### src/rtl/add_pkg.sv
// Shared definitions for the byte-serial adder: octet width and sequencing states.
package add_pkg;

    localparam int OCTET_W = 8;

    typedef enum logic {
        PREMIER = 1'b0,
        SUITE   = 1'b1
    } etat_t;

endpackage

### src/rtl/add_huit.sv
// 8-bit ripple-carry adder; purely combinational datapath for the serial adder.
module add_huit
    import add_pkg::*;
(
    input  logic [OCTET_W-1:0] a,
    input  logic [OCTET_W-1:0] b,
    input  logic               rin,
    output logic [OCTET_W-1:0] s,
    output logic               rout
);

    always_comb begin
        logic carry;
        s     = '0;
        carry = rin;
        for (int unsigned i = 0; i < OCTET_W; i++) begin
            s[i]  = a[i] ^ b[i] ^ carry;
            carry = (a[i] & b[i]) | (carry & (a[i] ^ b[i]));
        end
        rout = carry;
    end

endmodule

### src/rtl/add_serie_octets.sv
// Byte-serial multi-octet adder: LSB-first octet stream in, registered sum octet stream out,
// carry chained between beats through c_reg.
module add_serie_octets
    import add_pkg::*;
#(
    parameter int MAX_OCTETS = 4
) (
    input  logic               clk,
    input  logic               rst_n,
    input  logic               in_valid,
    output logic               in_ready,
    input  logic [OCTET_W-1:0] a_octet,
    input  logic [OCTET_W-1:0] b_octet,
    input  logic               rin,
    input  logic               in_last,
    output logic               out_valid,
    input  logic               out_ready,
    output logic [OCTET_W-1:0] s_octet,
    output logic               out_last,
    output logic               rout,
    output logic               err_long
);

    localparam int               IDX_W   = $clog2(MAX_OCTETS + 1);
    localparam logic [IDX_W-1:0] IDX_MAX = IDX_W'(MAX_OCTETS - 1);

    etat_t              etat_q, etat_d;
    logic [IDX_W-1:0]   idx_q;
    logic               c_reg;
    logic               carry_in;
    logic [OCTET_W-1:0] sum;
    logic               cout;
    logic               accept;
    logic               force_last;
    logic               last_eff;
    logic               rout_q;

    assign in_ready   = !out_valid || out_ready;
    assign accept     = in_valid && in_ready;
    // An overlong packet is cut at MAX_OCTETS; the cut beat behaves exactly like a real last.
    assign force_last = (idx_q == IDX_MAX) && !in_last;
    assign last_eff   = in_last || force_last;

    add_huit u_add (
        .a    (a_octet),
        .b    (b_octet),
        .rin  (carry_in),
        .s    (sum),
        .rout (cout)
    );

    always_ff @(posedge clk) begin
        if (!rst_n) begin
            etat_q <= PREMIER;
        end else begin
            etat_q <= etat_d;
        end
    end

    always_comb begin
        etat_d   = etat_q;
        carry_in = (etat_q == PREMIER) ? rin : c_reg;
        if (accept) begin
            etat_d = last_eff ? PREMIER : SUITE;
        end
    end

    always_ff @(posedge clk) begin
        if (!rst_n) begin
            out_valid <= 1'b0;
            s_octet   <= '0;
            out_last  <= 1'b0;
            rout_q    <= 1'b0;
            c_reg     <= 1'b0;
            idx_q     <= '0;
            err_long  <= 1'b0;
        end else begin
            if (accept) begin
                out_valid <= 1'b1;
                s_octet   <= sum;
                c_reg     <= cout;
                out_last  <= last_eff;
                rout_q    <= last_eff ? cout : 1'b0;
                idx_q     <= last_eff ? '0 : idx_q + 1'b1;
                if (force_last) begin
                    err_long <= 1'b1;
                end
            end else if (out_ready) begin
                out_valid <= 1'b0;
            end
        end
    end

    // Final carry is only presented alongside a valid last octet.
    assign rout = rout_q && out_valid && out_last;

endmodule

### config.mk
export PLATFORM = ihp-sg13g2
export DESIGN_NAME = add_serie_octets
export DESIGN_NICKNAME = d
export VERILOG_FILES = /design/src/rtl/add_pkg.sv /design/src/rtl/add_huit.sv /design/src/rtl/add_serie_octets.sv
export SDC_FILE = /design/constraint.sdc
export NUM_CORES = 1
export LEC_CHECK = 0
export BUFFER_PORTS_ARGS = -buffer_cell sg13g2_buf_2
export CAP_MARGIN = 20
export CORE_UTILIZATION = 43
export DETAILED_ROUTE_END_ITERATION = 8
export GPL_ROUTABILITY_DRIVEN = 0
export PLACE_DENSITY = 0.73
export SLEW_MARGIN = 20
export SYNTH_ARGS = -nofsm -noshare
export SYNTH_HDL_FRONTEND = slang
export SYNTH_SLANG_ARGS = --single-unit
export TNS_END_PERCENT = 10
### constraint.sdc
create_clock -name clk -period 1.1 [get_ports clk]
set_input_delay 0.055 -clock clk [delete_from_list [all_inputs] [get_ports clk]]
set_output_delay 0.055 -clock clk [all_outputs]
set_load 0.03 [all_outputs]
Yosys cells after proc, flatten, opt, wreduce, memory -nomap -nowiden
Index checks and enable logic that the tools add are counted.
Cells by class
  bitwise gates (word level): 40
  $add $sub $neg: 1
  muxes and demuxes: 6
  reduce and logical (&&, ||, !) cells: 10
  equality and inequality tests: 1
Operators with widths (count)
  $and A1 B1 Y1: 16
  $xor A1 B1 Y1: 16
  $or A1 B1 Y1: 8
  $mux W1: 5
  $logic_and A1 B1 Y1: 4
  $add A3 B1 Y3 const B: 1
  $eq A3 B2 Y1 const B: 1
  $mux W3: 1
  $logic_not A1 Y1: 2
  $logic_or A1 B1 Y1: 2
  $reduce_and A2 Y1: 1
  $reduce_bool A2 Y1: 1
Word-level totals
  logic and storage cells: 66
  flip-flop bits (word level): 17

Logic depth before layout (Yosys ltp)
Gate-level depths: netlist (run 1).
  word-level depth: 18
  mapped depth: 7
  mapped depth without buffers: 6

Cells and area by module
A second synthesis (run 1) with hierarchy kept.
Second synthesis, totals
  cells, all modules: 155
  area total of the unflattened synthesis: 2266.1 um^2
By module, submodules not included
  add_serie_octets: cells each 86, sequential area each 832.8 um^2, area each 1547.7 um^2, instances 1
  add_huit: cells each 69, sequential area each 0.0 um^2, area each 718.4 um^2, instances 1

Least setup slack after synthesis (run 1)
OpenSTA, ideal clock, no wires.
  path type: register -> register
  start: register out_valid
  end: register s_octet[6]
  setup time: 132 ps
  cell stages (with the launch flop): 8
  arrival: 1057 ps
  required time: 968 ps
  setup slack: -89 ps
  path through: dfrbpq_1 nand2b_1 and2_1 buf_1 nand2_1 nor3_1 o21ai_1 nand4_1
On the way
  longest elaborated chain between the ends: 3
RTL lines
  from (decl): line add_serie_octets.sv:16  | output logic out_valid,
  from (signal assigned): line add_serie_octets.sv:70  | out_valid <= 1'b0;
  from (signal assigned): line add_serie_octets.sv:79  | out_valid <= 1'b1;
  from (signal assigned): line add_serie_octets.sv:89  | out_valid <= 1'b0;
  $logic_not A1 Y1: line add_serie_octets.sv:38  | assign in_ready = !out_valid || out_ready;
  $logic_or A1 B1 Y1: line add_serie_octets.sv:38
  named net in_ready: line add_serie_octets.sv:11  | output logic in_ready,
  $logic_and A1 B1 Y1: line add_serie_octets.sv:39  | assign accept = in_valid && in_ready;
  to (signal assigned): line add_serie_octets.sv:80  | s_octet <= sum;
  to (decl): line add_serie_octets.sv:18  | output logic [OCTET_W-1:0] s_octet,
The timed path passes the listed nets, and every way through them passes these cells.
A chain may end at the register's enable or synchronous reset.

Final worst setup path (run 1)
  start: register etat_q
  end: register rout_q
On the way
  longest elaborated chain between the ends: 18
RTL lines
  from (decl): line add_serie_octets.sv:27  | etat_t etat_q, etat_d;
  from (signal assigned): line add_serie_octets.sv:56  | etat_q <= etat_d;
  $mux W1: line add_serie_octets.sv:62  | carry_in = (etat_q == PREMIER) ? rin : c_reg;
  $and A1 B1 Y1: line add_huit.sv:18  | carry = (a[i] & b[i]) | (carry & (a[i] ^ b[i]));
  $or A1 B1 Y1: line add_huit.sv:18
  $and A1 B1 Y1: line add_huit.sv:18
  $or A1 B1 Y1: line add_huit.sv:18
  $and A1 B1 Y1: line add_huit.sv:18
  $or A1 B1 Y1: line add_huit.sv:18
  $and A1 B1 Y1: line add_huit.sv:18
  [2 not listed]
  $or A1 B1 Y1: line add_huit.sv:18
  $and A1 B1 Y1: line add_huit.sv:18
  $or A1 B1 Y1: line add_huit.sv:18
  $and A1 B1 Y1: line add_huit.sv:18
  $or A1 B1 Y1: line add_huit.sv:18
  $and A1 B1 Y1: line add_huit.sv:18
  $or A1 B1 Y1: line add_huit.sv:18
  $mux W1: line add_serie_octets.sv:83  | rout_q <= last_eff ? cout : 1'b0;
  to (signal assigned): line add_serie_octets.sv:83
  to (decl): line add_serie_octets.sv:36  | logic rout_q;
Every way passes these cells.

==> results of run 1 <==
-- cell usage after synthesis (3+ instances only) --
master,n,area (um2)
xor2_1,4,58.1
xnor2_1,7,102
a221oi_1,4,58.1
dfrbpq_1,17,833
inv_1,7,38.1
a21oi_1,15,136
nand2_1,14,102
nand3_1,6,54.4
nor2_1,18,131
and3_1,4,50.8
o21ai_1,9,81.6
nor3_1,11,99.8
and2_1,4,36.3
buf_1,6,43.5
a21o_1,3,38.1
nand2b_1,4,36.3
or2_1,7,63.5
nand4_1,6,65.3
-- logic make-up (layout without fill, tap and decap cells) --
logic type,count (synthesis),count (layout),synth area share (%)
compound gates,34,34,15.9
xor+xnor,11,11,7.25
buf+inv,13,62,3.71
flops,17,17,37.8
mux,2,2,1.73
other cells,1,17,0.330
simple gates,81,81,33.2
-- metal layers --
layer | share of wire [%] | vias to the layer above | wire [um]
Metal4 | 3.6 | 0 | 164
Metal3 | 41 | 36 | 1860
Metal1 | - | 680 | -
Metal5 | 0 | - | 0
Metal2 | 56 | 528 | 2550
-- power breakdown --
part           total, mW  internal [mW]  switching, mW
clock network      0.331          0.175          0.156
registers          0.907          0.891         0.0158
logic              0.312          0.129          0.183
-- path summary, 6_finish.rpt --
check	end	depth (start not counted)
max	rout_q	6
min	out_valid	3
max reg2reg	rout_q	6
min reg2reg	idx_q[2]	2
-- area by class of cell --
type,count,area (um2)
Timing Repair Buffer,47,405
Multi-Input combinational cell,128,1300
Sequential cell,17,835
Clock inverter,3,16.3
Inverter,7,38.1
Clock buffer,5,72.6
Fill cell,285,2040
Tie cell,17,123
-- timing repair --
action,CTS,global route
hold endpoints to repair,0,0
resized for setup,0,4
gates cloned,0,0
setup endpoints to repair,3,8
setup buffers,1,0
pin swaps,5,6
-- worst register-to-register path, delay by kind of cell (launching register included) --
kind               cells  stage delay (ps)
muxes                  1              180
AOI/OAI and AO/OA      2              370
DFF                    1              190
and+or+nand+nor        3              270
-- per-stage QoR --
stage                     hold slack [ps]  instances  utilization [%]  total power [mW]  cell area [um2]
after detailed placement              249        215             55.3              1.22             2670
after CTS                            47.3        224             57.3              1.56             2770
after floorplan                       158        175                -              1.11             2320
after global routing                 61.4        224             57.7              1.64             2790
final                                58.6        224             57.7              1.55             2790
after global placement                235        215             55.3              1.21             2670
==> results.py, run 1 <==
metrics = {
    "detailed_routing": {
        "drtIter0Drc": 53,
        "vias": 1244,
        "routed_wl_um": 4570,
        "drc_errors": 0,
        "drt.antenna.violating_nets": 0,
        "routedWlPerCell_um": 20.4,
        "dr.pass1.iters": 4,
        "vias_per_cell": 5.55,
    },
    "cts": {
        "cts_max_level": 2,
        "cts_hold_buf": 0,
        "cts_root_buf": "buf_4",
        "cts_buffer_depth": 2,
        "clk_pin_slew_ps": 40,
        "insertion_delay_ps": 190,
        "clock-sinks": 17,
        "cts_buffers": 5,
        "cts_tree": "built",
    },
    "sta": {
        "fin_crit_ps": 1140,
        "finalSetupViolCount": 3,
        "timing.setup.tns_ps": -87.9,
        "setup_slack_ps": -36.2,
        "fanout_violations": 0,
        "clock_skew_ps": 3.38,
        "rsz0062_at_grt": "true",
        "worstMarginPinSlew_ps": 228,
        "hold_viol": 0,
        "period_share_pct": 103,
        "final-max-slew-violation-count": 0,
        "relSlewSlack_pct": 90.9,
        "clock.fmax_mhz": 880,
    },
    "global_route": {
        "grt_max_degree": 9,
        "grt_pass1_wl_um": 7290,
        "overflow": 0,
        "top_usage_layer": "Metal2",
        "first_global_vias": 1208,
        "use_metal2_pct": 16.8,
        "use_metal4_pct": 0,
        "antenna_found_initial": 0,
        "metal3_usage_pct": 8.44,
        "grt_usage_pct": 6.04,
    },
    "die": {
        "design.core.area_um2": 4830,
        "rows": 18,
        "die_w_um": 107,
        "fp.dieH_um": 107,
        "die_area_um2": 11400,
        "initial_core_util_pct": 45.5,
        "n_tap_cell": 0,
        "io_pins": 35,
    },
    "setup_path": {
        "rr_startpoint": "etat_q",
        "critPathLaunch": "etat_q",
        "crit_fanout": 3,
        "cp_top_family": "compound AO/OA/AOI/OAI gates",
        "critPathLaunchType": "flop",
        "cp.required_ps": 1170,
        "path_cells": "mux2_2 -> nand2b_2 -> a221oi_1 -> nor2_1 -> a221oi_1 -> nor3_1",
        "critPathArrivalTime_ps": 1210,
        "end_kind": "flop",
        "r2r_slack_ps": -40,
        "slowest_delay_ps": 190,
        "worst_path_max_delay_cell": "dfrbpq_1",
        "crit_top_cell": "a221oi_1",
        "critPathBufInv": 0,
        "worstSetupPathType": "reg -> reg",
    },
    "flow_run": {
        "cap_violations": 0,
    },
    "outcome": {
        "violations": "setup timing",
        "outcome": "complete, but fails checks",
    },
    "cells_and_area": {
        "n_antenna_cell": 0,
        "largest_register": "s_octet",
        "final_cell_mix": "buf_2, nor2_1, tiehi",
        "drive_above_1_share_pct": 21.9,
        "final_common_cell": "buf_2",
        "largest_reg_flops": 8,
        "top_regs": "s_octet (8), idx_q (3)",
        "fin_nets": 245,
        "areaGrowthSynthToFinish_pct": 26.7,
    },
    "placement": {
        "post-place-ws_ps": -20.3,
        "hpwl_um": 3710,
        "port_buffers": 34,
    },
    "pwr": {
        "vdd_drop_max_mv": 3.42,
        "leakagePower_nw": 138,
        "p_per_area_nw_per_um2": 556,
    },
    "logic_synthesis": {
        "netlist_instances": 159,
        "ys_types": 28,
        "ys.flop_type": "dfrbpq_1",
        "syn_avg_cell_area_um2": 13.8,
        "seq_area_frac_synth_pct": 37.8,
        "synth_warnings": 1,
        "synthesis.area_um2": 2200,
        "synth_seq_cells": 17,
    },
    "worst_hold_path": {
        "hp-class": "in -> reg",
        "hp-start": "in_valid",
    },
}
(Power assumes the default switching activity.)
==> inputs of run 2 (changes only) <==
--- a/config.mk
+++ b/config.mk
@@ -14,5 +14,6 @@
 export SLEW_MARGIN = 20
 export SYNTH_ARGS = -nofsm -noshare
 export SYNTH_HDL_FRONTEND = slang
+export SYNTH_HIERARCHICAL = 1
 export SYNTH_SLANG_ARGS = --single-unit
 export TNS_END_PERCENT = 10
==> run 2 against run 1 <==
The flow still finishes with violations (setup timing). Final cell count grew 4.5%. Sequential power shrank 0.4%. Setup slack lost 140 ps. Sequential share of layout area shrank 1.1 points. Area after synthesis grew 3.0%. Global-route usage shrank 0.34 points. Clock power shrank 2%. Wire length shrank 0.50%. Die area grew 2.0%. Largest cell class unchanged. Highest routed layer unchanged.
==> results.py, run 2 <==
metrics = {
    "setup_path": {
        "worstSetupPathType": "reg -> reg",
        "critPathArrivalTime_ps": 1340,
        "path_cells": "mux2_1 -> a21oi_2 -> or3_1 -> a22oi_1 -> buf_2 -> a21o_1 -> and3_1 -> nand3_1 -> a21oi_1",
        "slowest_delay_ps": 190,
        "worst_path_max_delay_cell": "dfrbpq_2",
        "critPathLaunchType": "flop",
        "cp.required_ps": 1160,
        "end_kind": "flop",
        "crit_fanout": 4,
    },
    "logic_synthesis": {
        "netlist_instances": 155,
        "synth_top_area_share_pct": 36.8,
        "ys.flop_type": "dfrbpq_1",
        "synth_seq_cells": 17,
        "ys_top_cells_by_count": "o21ai_1, dfrbpq_1, nand3_1, a21oi_1, xnor2_1",
        "synth_most_common_cell": "o21ai_1",
        "synth_top_cell_by_area": "dfrbpq_1",
        "ys_top_cells_by_area": "dfrbpq_1, o21ai_1, xnor2_1",
        "synth_warnings": 4,
        "ys_types": 32,
        "seq_area_frac_synth_pct": 36.8,
        "syn_avg_cell_area_um2": 14.6,
        "synthesis.area_um2": 2270,
    },
    "die": {
        "die_area_um2": 11600,
        "die_w_um": 108,
        "initial_core_util_pct": 46.3,
        "n_tap_cell": 0,
        "fp.dieH_um": 108,
        "rows": 18,
        "design.core.area_um2": 4900,
        "io_pins": 35,
    },
    "detailed_routing": {
        "wl_metal2_um": 2520,
        "routed_wl_um": 4550,
        "drc_errors": 0,
        "vias": 1274,
        "metal4WireLength_um": 72,
        "drt.antenna.violating_nets": 0,
        "wl_metal3_um": 1960,
        "vias_per_cell": 5.44,
        "routedWlPerCell_um": 19.4,
        "drtIter0Drc": 61,
        "dr.pass1.iters": 4,
    },
    "cts": {
        "cts_buffers": 5,
        "clk_pin_slew_ps": 40,
        "cts_buffer_depth": 2,
        "clock-sinks": 17,
        "cts_max_level": 2,
        "cts_root_buf": "buf_4",
        "cts_hold_buf": 0,
        "cts_tree": "built",
        "insertion_delay_ps": 190,
    },
    "placement": {
        "dpl_cell_area_um2": 2770,
        "dp_cells": 223,
        "hpwl_um": 3800,
        "port_buffers": 34,
    },
    "pwr": {
        "p_per_area_nw_per_um2": 538,
        "leakagePower_nw": 136,
        "power_mw": 1.56,
        "vdd_drop_max_mv": 6.29,
    },
    "cells_and_area": {
        "fillers": 291,
        "largest_reg_flops": 8,
        "final_common_cell": "buf_2",
        "drive_above_1_share_pct": 22.6,
        "fin_nets": 255,
        "largest_register": "s_octet",
        "areaGrowthSynthToFinish_pct": 27.7,
        "top_regs": "s_octet (8), idx_q (3)",
        "multi_input_area_um2": 1290,
        "regArea_um2": 835,
        "n_antenna_cell": 0,
        "final_cells": 234,
        "final_cell_mix": "buf_2, buf_1, o21ai_1",
        "final_area_um2": 2890,
    },
    "outcome": {
        "outcome": "complete, but fails checks",
        "violations": "setup timing",
    },
    "sta": {
        "hold_viol": 0,
        "fin_crit_ps": 1280,
        "worstMarginPinSlew_ps": 240,
        "setup_slack_ps": -176,
        "relSlewSlack_pct": 90.4,
        "fanout_violations": 0,
        "timing.setup.tns_ps": -1010,
        "final-max-slew-violation-count": 0,
        "clock.fmax_mhz": 783,
        "timing.hold.ws_ps": 65.2,
        "rsz0062_at_grt": "true",
        "finalSetupViolCount": 9,
        "period_share_pct": 116,
        "clock_skew_ps": 7.52,
    },
    "flow_run": {
        "cap_violations": 0,
    },
    "global_route": {
        "antenna_found_initial": 0,
        "grt_max_degree": 9,
        "overflow": 0,
        "first_global_vias": 1321,
        "grt_pass1_wl_um": 7390,
        "grt_usage_pct": 5.70,
    },
    "worst_hold_path": {
        "hp-class": "in -> reg",
    },
}
==> run 2: cell types whose count changed in the layout (fill, tap and decap cells not counted), sizes merged, moves of 2 or more <==
cell	delta
buf	+14
o21ai	+13
nor2	-9
nand2	-7
nand3	+6
or2	-6
nor2b	+5
nand4	-4
xnor2	+4
a221oi	-3
nand2b	-3
nand3b	+3
nor4	-3
a21oi	+2
==> run 2: final cells by class <==
cell class | count | share of cell area [%]
Timing Repair Buffer | 61 | 17.6
Tie cell | 17 | 4.26
Inverter | 8 | 1.69
Multi-Input combinational cell | 123 | 44.6
Sequential cell | 17 | 28.8
Clock inverter | 3 | 0.564
Clock buffer | 5 | 2.51
==> run 2: kinds of logic (layout without fill, tap and decap cells) <==
family                 after synthesis  count (layout)  share of synthesized area, %
AND/OR/NAND/NOR                     61              61                          25.3
XOR/XNOR                            15              15                          9.61
multiplexers                         1               1                         0.801
flip-flops                          17              17                          36.8
buffers and inverters               14              77                          6.25
AO/OA/AOI/OAI                       46              46                          21.0
other                                1              17                         0.320
==> run 2: what timing repair did <==
action / CTS / global route
pin swaps: 3 / 1
setup buffers: 3 / 0
endpoints found under the hold margin: 0 / 0
gates resized for setup: 1 / 2
endpoints found under the setup margin: 8 / 10
gates cloned: 0 / 0
==> run 2: path summary, 6_finish.rpt <==
path | startpoint | end | slack [ps] | cells after the start
max | etat_q | s_octet[6] | -180 | 9
min | rst_n | out_valid | 70 | 3
max reg2reg | etat_q | s_octet[6] | -180 | 9
min reg2reg | idx_q[2] | idx_q[2] | 280 | 2
==> run 2: layer usage <==
layer   track usage, %  vias to the layer above  part of all wire, %
Metal1               -                      701                    -
Metal2            14.9                      553                   55
Metal4               0                        0                  1.6
Metal5               0                        -                    0
Metal3            8.66                       20                   43
==> run 2: per-stage QoR <==
stage | worst slack (ps) | utilization (%)
after CTS | -185 | 58.9
after detailed placement | -197 | 56.6
final | -176 | 59.1
after global placement | -136 | 56.6
after floorplan | -225 | -
after global routing | -278 | 59.1
==> run 2: critical path, delay by kind of cell (launching register included) <==
family	cells	cell delay, ps
AO/OA/AOI/OAI	4	340
AND/OR/NAND/NOR	3	330
buffers and inverters	1	140
multiplexers	1	150
flip-flops	1	190
==> run 2: where the power goes <==
group | switching [mW] | internal (mW) | total (mW)
registers | 0.0152 | 0.888 | 0.903
logic | 0.189 | 0.140 | 0.329
clock network | 0.150 | 0.175 | 0.325
==> inputs of run 3 (changes only) <==
--- a/config.mk
+++ b/config.mk
@@ -11,6 +11,7 @@
 export DETAILED_ROUTE_END_ITERATION = 8
 export GPL_ROUTABILITY_DRIVEN = 0
 export PLACE_DENSITY = 0.73
+export RECOVER_POWER = 50
 export SLEW_MARGIN = 20
 export SYNTH_ARGS = -nofsm -noshare
 export SYNTH_HDL_FRONTEND = slang
==> run 3 against run 2 <==
Hold slack is essentially flat. Final cell count is the same. Highest routed layer unchanged. The flow still finishes with violations (setup timing). Largest power group unchanged. Wire length shrank 0.22%. Register-to-register slack is essentially flat. Flip-flop and latch count is the same. Sequential power is essentially flat.
==> results.py, run 3 (synthesized netlist as in run 2, its figures left out) <==
metrics = {
    "cts": {
        "clk_pin_slew_ps": 40,
        "cts_buffers": 5,
        "insertion_delay_ps": 190,
        "cts_tree": "built",
        "clock-sinks": 17,
        "cts_root_buf": "buf_4",
        "cts_buffer_depth": 2,
        "cts_max_level": 2,
    },
    "detailed_routing": {
        "dr.pass1.iters": 4,
        "drc_errors": 0,
        "routedWlPerCell_um": 19.4,
        "routed_wl_um": 4540,
        "vias": 1277,
        "drtIter0Drc": 63,
        "vias_per_cell": 5.46,
        "drt.antenna.violating_nets": 0,
    },
    "sta": {
        "hold_viol": 0,
        "worstMarginPinSlew_ps": 237,
        "clock_skew_ps": 7.37,
        "finalSetupViolCount": 9,
        "setup_slack_ps": -178,
        "relSlewSlack_pct": 90.6,
        "fin_crit_ps": 1280,
        "period_share_pct": 116,
        "rsz0062_at_grt": "true",
        "fanout_violations": 0,
        "final-max-slew-violation-count": 0,
        "timing.setup.tns_ps": -1030,
        "clock.fmax_mhz": 783,
        "timing.hold.ws_ps": 65.5,
    },
    "cells_and_area": {
        "areaGrowthSynthToFinish_pct": 26.9,
        "final_cells": 234,
        "final_area_um2": 2880,
        "top_regs": "s_octet (8), idx_q (3)",
        "largest_reg_flops": 8,
        "final_cell_mix": "buf_1, buf_2, o21ai_1",
        "drive_above_1_share_pct": 18.4,
        "n_antenna_cell": 0,
        "post-route-util_pct": 58.7,
        "largest_register": "s_octet",
        "fin_nets": 255,
        "final_common_cell": "buf_1",
    },
    "flow_run": {
        "cap_violations": 0,
    },
    "placement": {
        "dp_cells": 223,
        "port_buffers": 34,
        "hpwl_um": 3800,
        "dpl_cell_area_um2": 2770,
    },
    "global_route": {
        "overflow": 0,
        "first_global_vias": 1321,
        "grt_usage_pct": 5.70,
        "grt_pass1_wl_um": 7390,
        "antenna_found_initial": 0,
        "grt_max_degree": 9,
    },
    "setup_path": {
        "critPathLaunchType": "flop",
        "cp.required_ps": 1160,
        "rr_startpoint": "etat_q",
        "ff2ff_path_depth": 9,
        "end_kind": "flop",
        "rr_endpoint": "s_octet[6]",
        "worstSetupPathType": "reg -> reg",
        "crit_fanout": 4,
        "r2r_slack_ps": -180,
        "critPathArrivalTime_ps": 1340,
    },
    "die": {
        "fp.dieH_um": 108,
        "n_tap_cell": 0,
        "die_area_um2": 11600,
        "design.core.area_um2": 4900,
        "io_pins": 35,
        "die_w_um": 108,
        "initial_core_util_pct": 46.3,
        "rows": 18,
    },
    "outcome": {
        "violations": "setup timing",
        "outcome": "complete, but fails checks",
    },
    "pwr": {
        "p_sw_mw": 0.352,
        "vdd_drop_max_mv": 6.27,
        "p_seq_share_pct": 58.2,
        "clkPwrFrac_pct": 20.9,
        "p_per_area_nw_per_um2": 539,
        "leakagePower_nw": 136,
        "swShare_pct": 22.7,
        "p_int_mw": 1.20,
        "combPwrFrac_pct": 20.9,
    },
    "worst_hold_path": {
        "hold_path_depth": 3,
        "hp-class": "in -> reg",
        "hp-start": "rst_n",
        "min_to": "out_valid",
    },
}
-- run 3: cell count changes in the layout (fill, tap and decap cells not counted) --
cell	change
buf_1	+10
buf_2	-10
-- run 3: power groups by stage --
stage                     clock network [mW]  logic [mW]  registers (mW)
after floorplan                            0       0.182           0.939
after global placement                     0       0.311           0.910
after detailed placement                   0       0.322           0.912
after CTS                              0.334       0.327           0.903
after global routing                   0.362       0.357           0.906
final                                  0.324       0.323           0.902
-- run 3: repair_timing --
action                                  CTS  global route
endpoints found under the setup margin    8            10
cloned                                    0             0
setup buffers                             3             0
endpoints found under the hold margin     0             0
pin swaps                                 3             1
gates resized for setup                   1             2
hold buffers                              0             0
-- run 3: per-stage QoR --
stage,power [mW],worst slack [ps]
finish,1.55,-178
floorplan,1.12,-225
detailed placement,1.23,-197
global placement,1.22,-136
global route,1.62,-278
CTS,1.56,-185
-- run 3: final cells by class --
| class | count | area (um2) |
|---|---|---|
| Clock buffer | 5 | 72.6 |
| Clock inverter | 3 | 16.3 |
| Fill cell | 297 | 2020 |
| Inverter | 8 | 49.0 |
| Multi-Input combinational cell | 123 | 1290 |
| Sequential cell | 17 | 835 |
| Tie cell | 17 | 123 |
| Timing Repair Buffer | 61 | 490 |
-- run 3: worst max path at each step --
| stage | start | endpoint | cells after the start |
|---|---|---|---|
| final | etat_q | s_octet[6] | 9 |
| after global routing | etat_q | s_octet[6] | 9 |
| after CTS | etat_q | s_octet[6] | 9 |
| after detailed placement | etat_q | s_octet[6] | 9 |
| after global placement | etat_q | s_octet[6] | 9 |
| after floorplan | etat_q | rout_q | 9 |
-- run 3: per-layer routing --
layer / part of all wire [%] / wire [um] / vias to the layer above / GRT usage (%)
Metal1: - / - / 701 / -
Metal4: 1.6 / 73 / 0 / 0
Metal3: 43 / 1950 / 24 / 8.66
Metal2: 55 / 2510 / 552 / 14.9
Metal5: 0 / 0 / - / 0
-- run 3: worst max-delay path: stages, from the launching register on --
cell and delay (ps):
dfrbpq_2 190, mux2_1 150, a21oi_2 30, or3_1 140, a22oi_1 160, buf_2 140
a21o_1 80, and3_1 120, nand3_1 70, a21oi_1 70
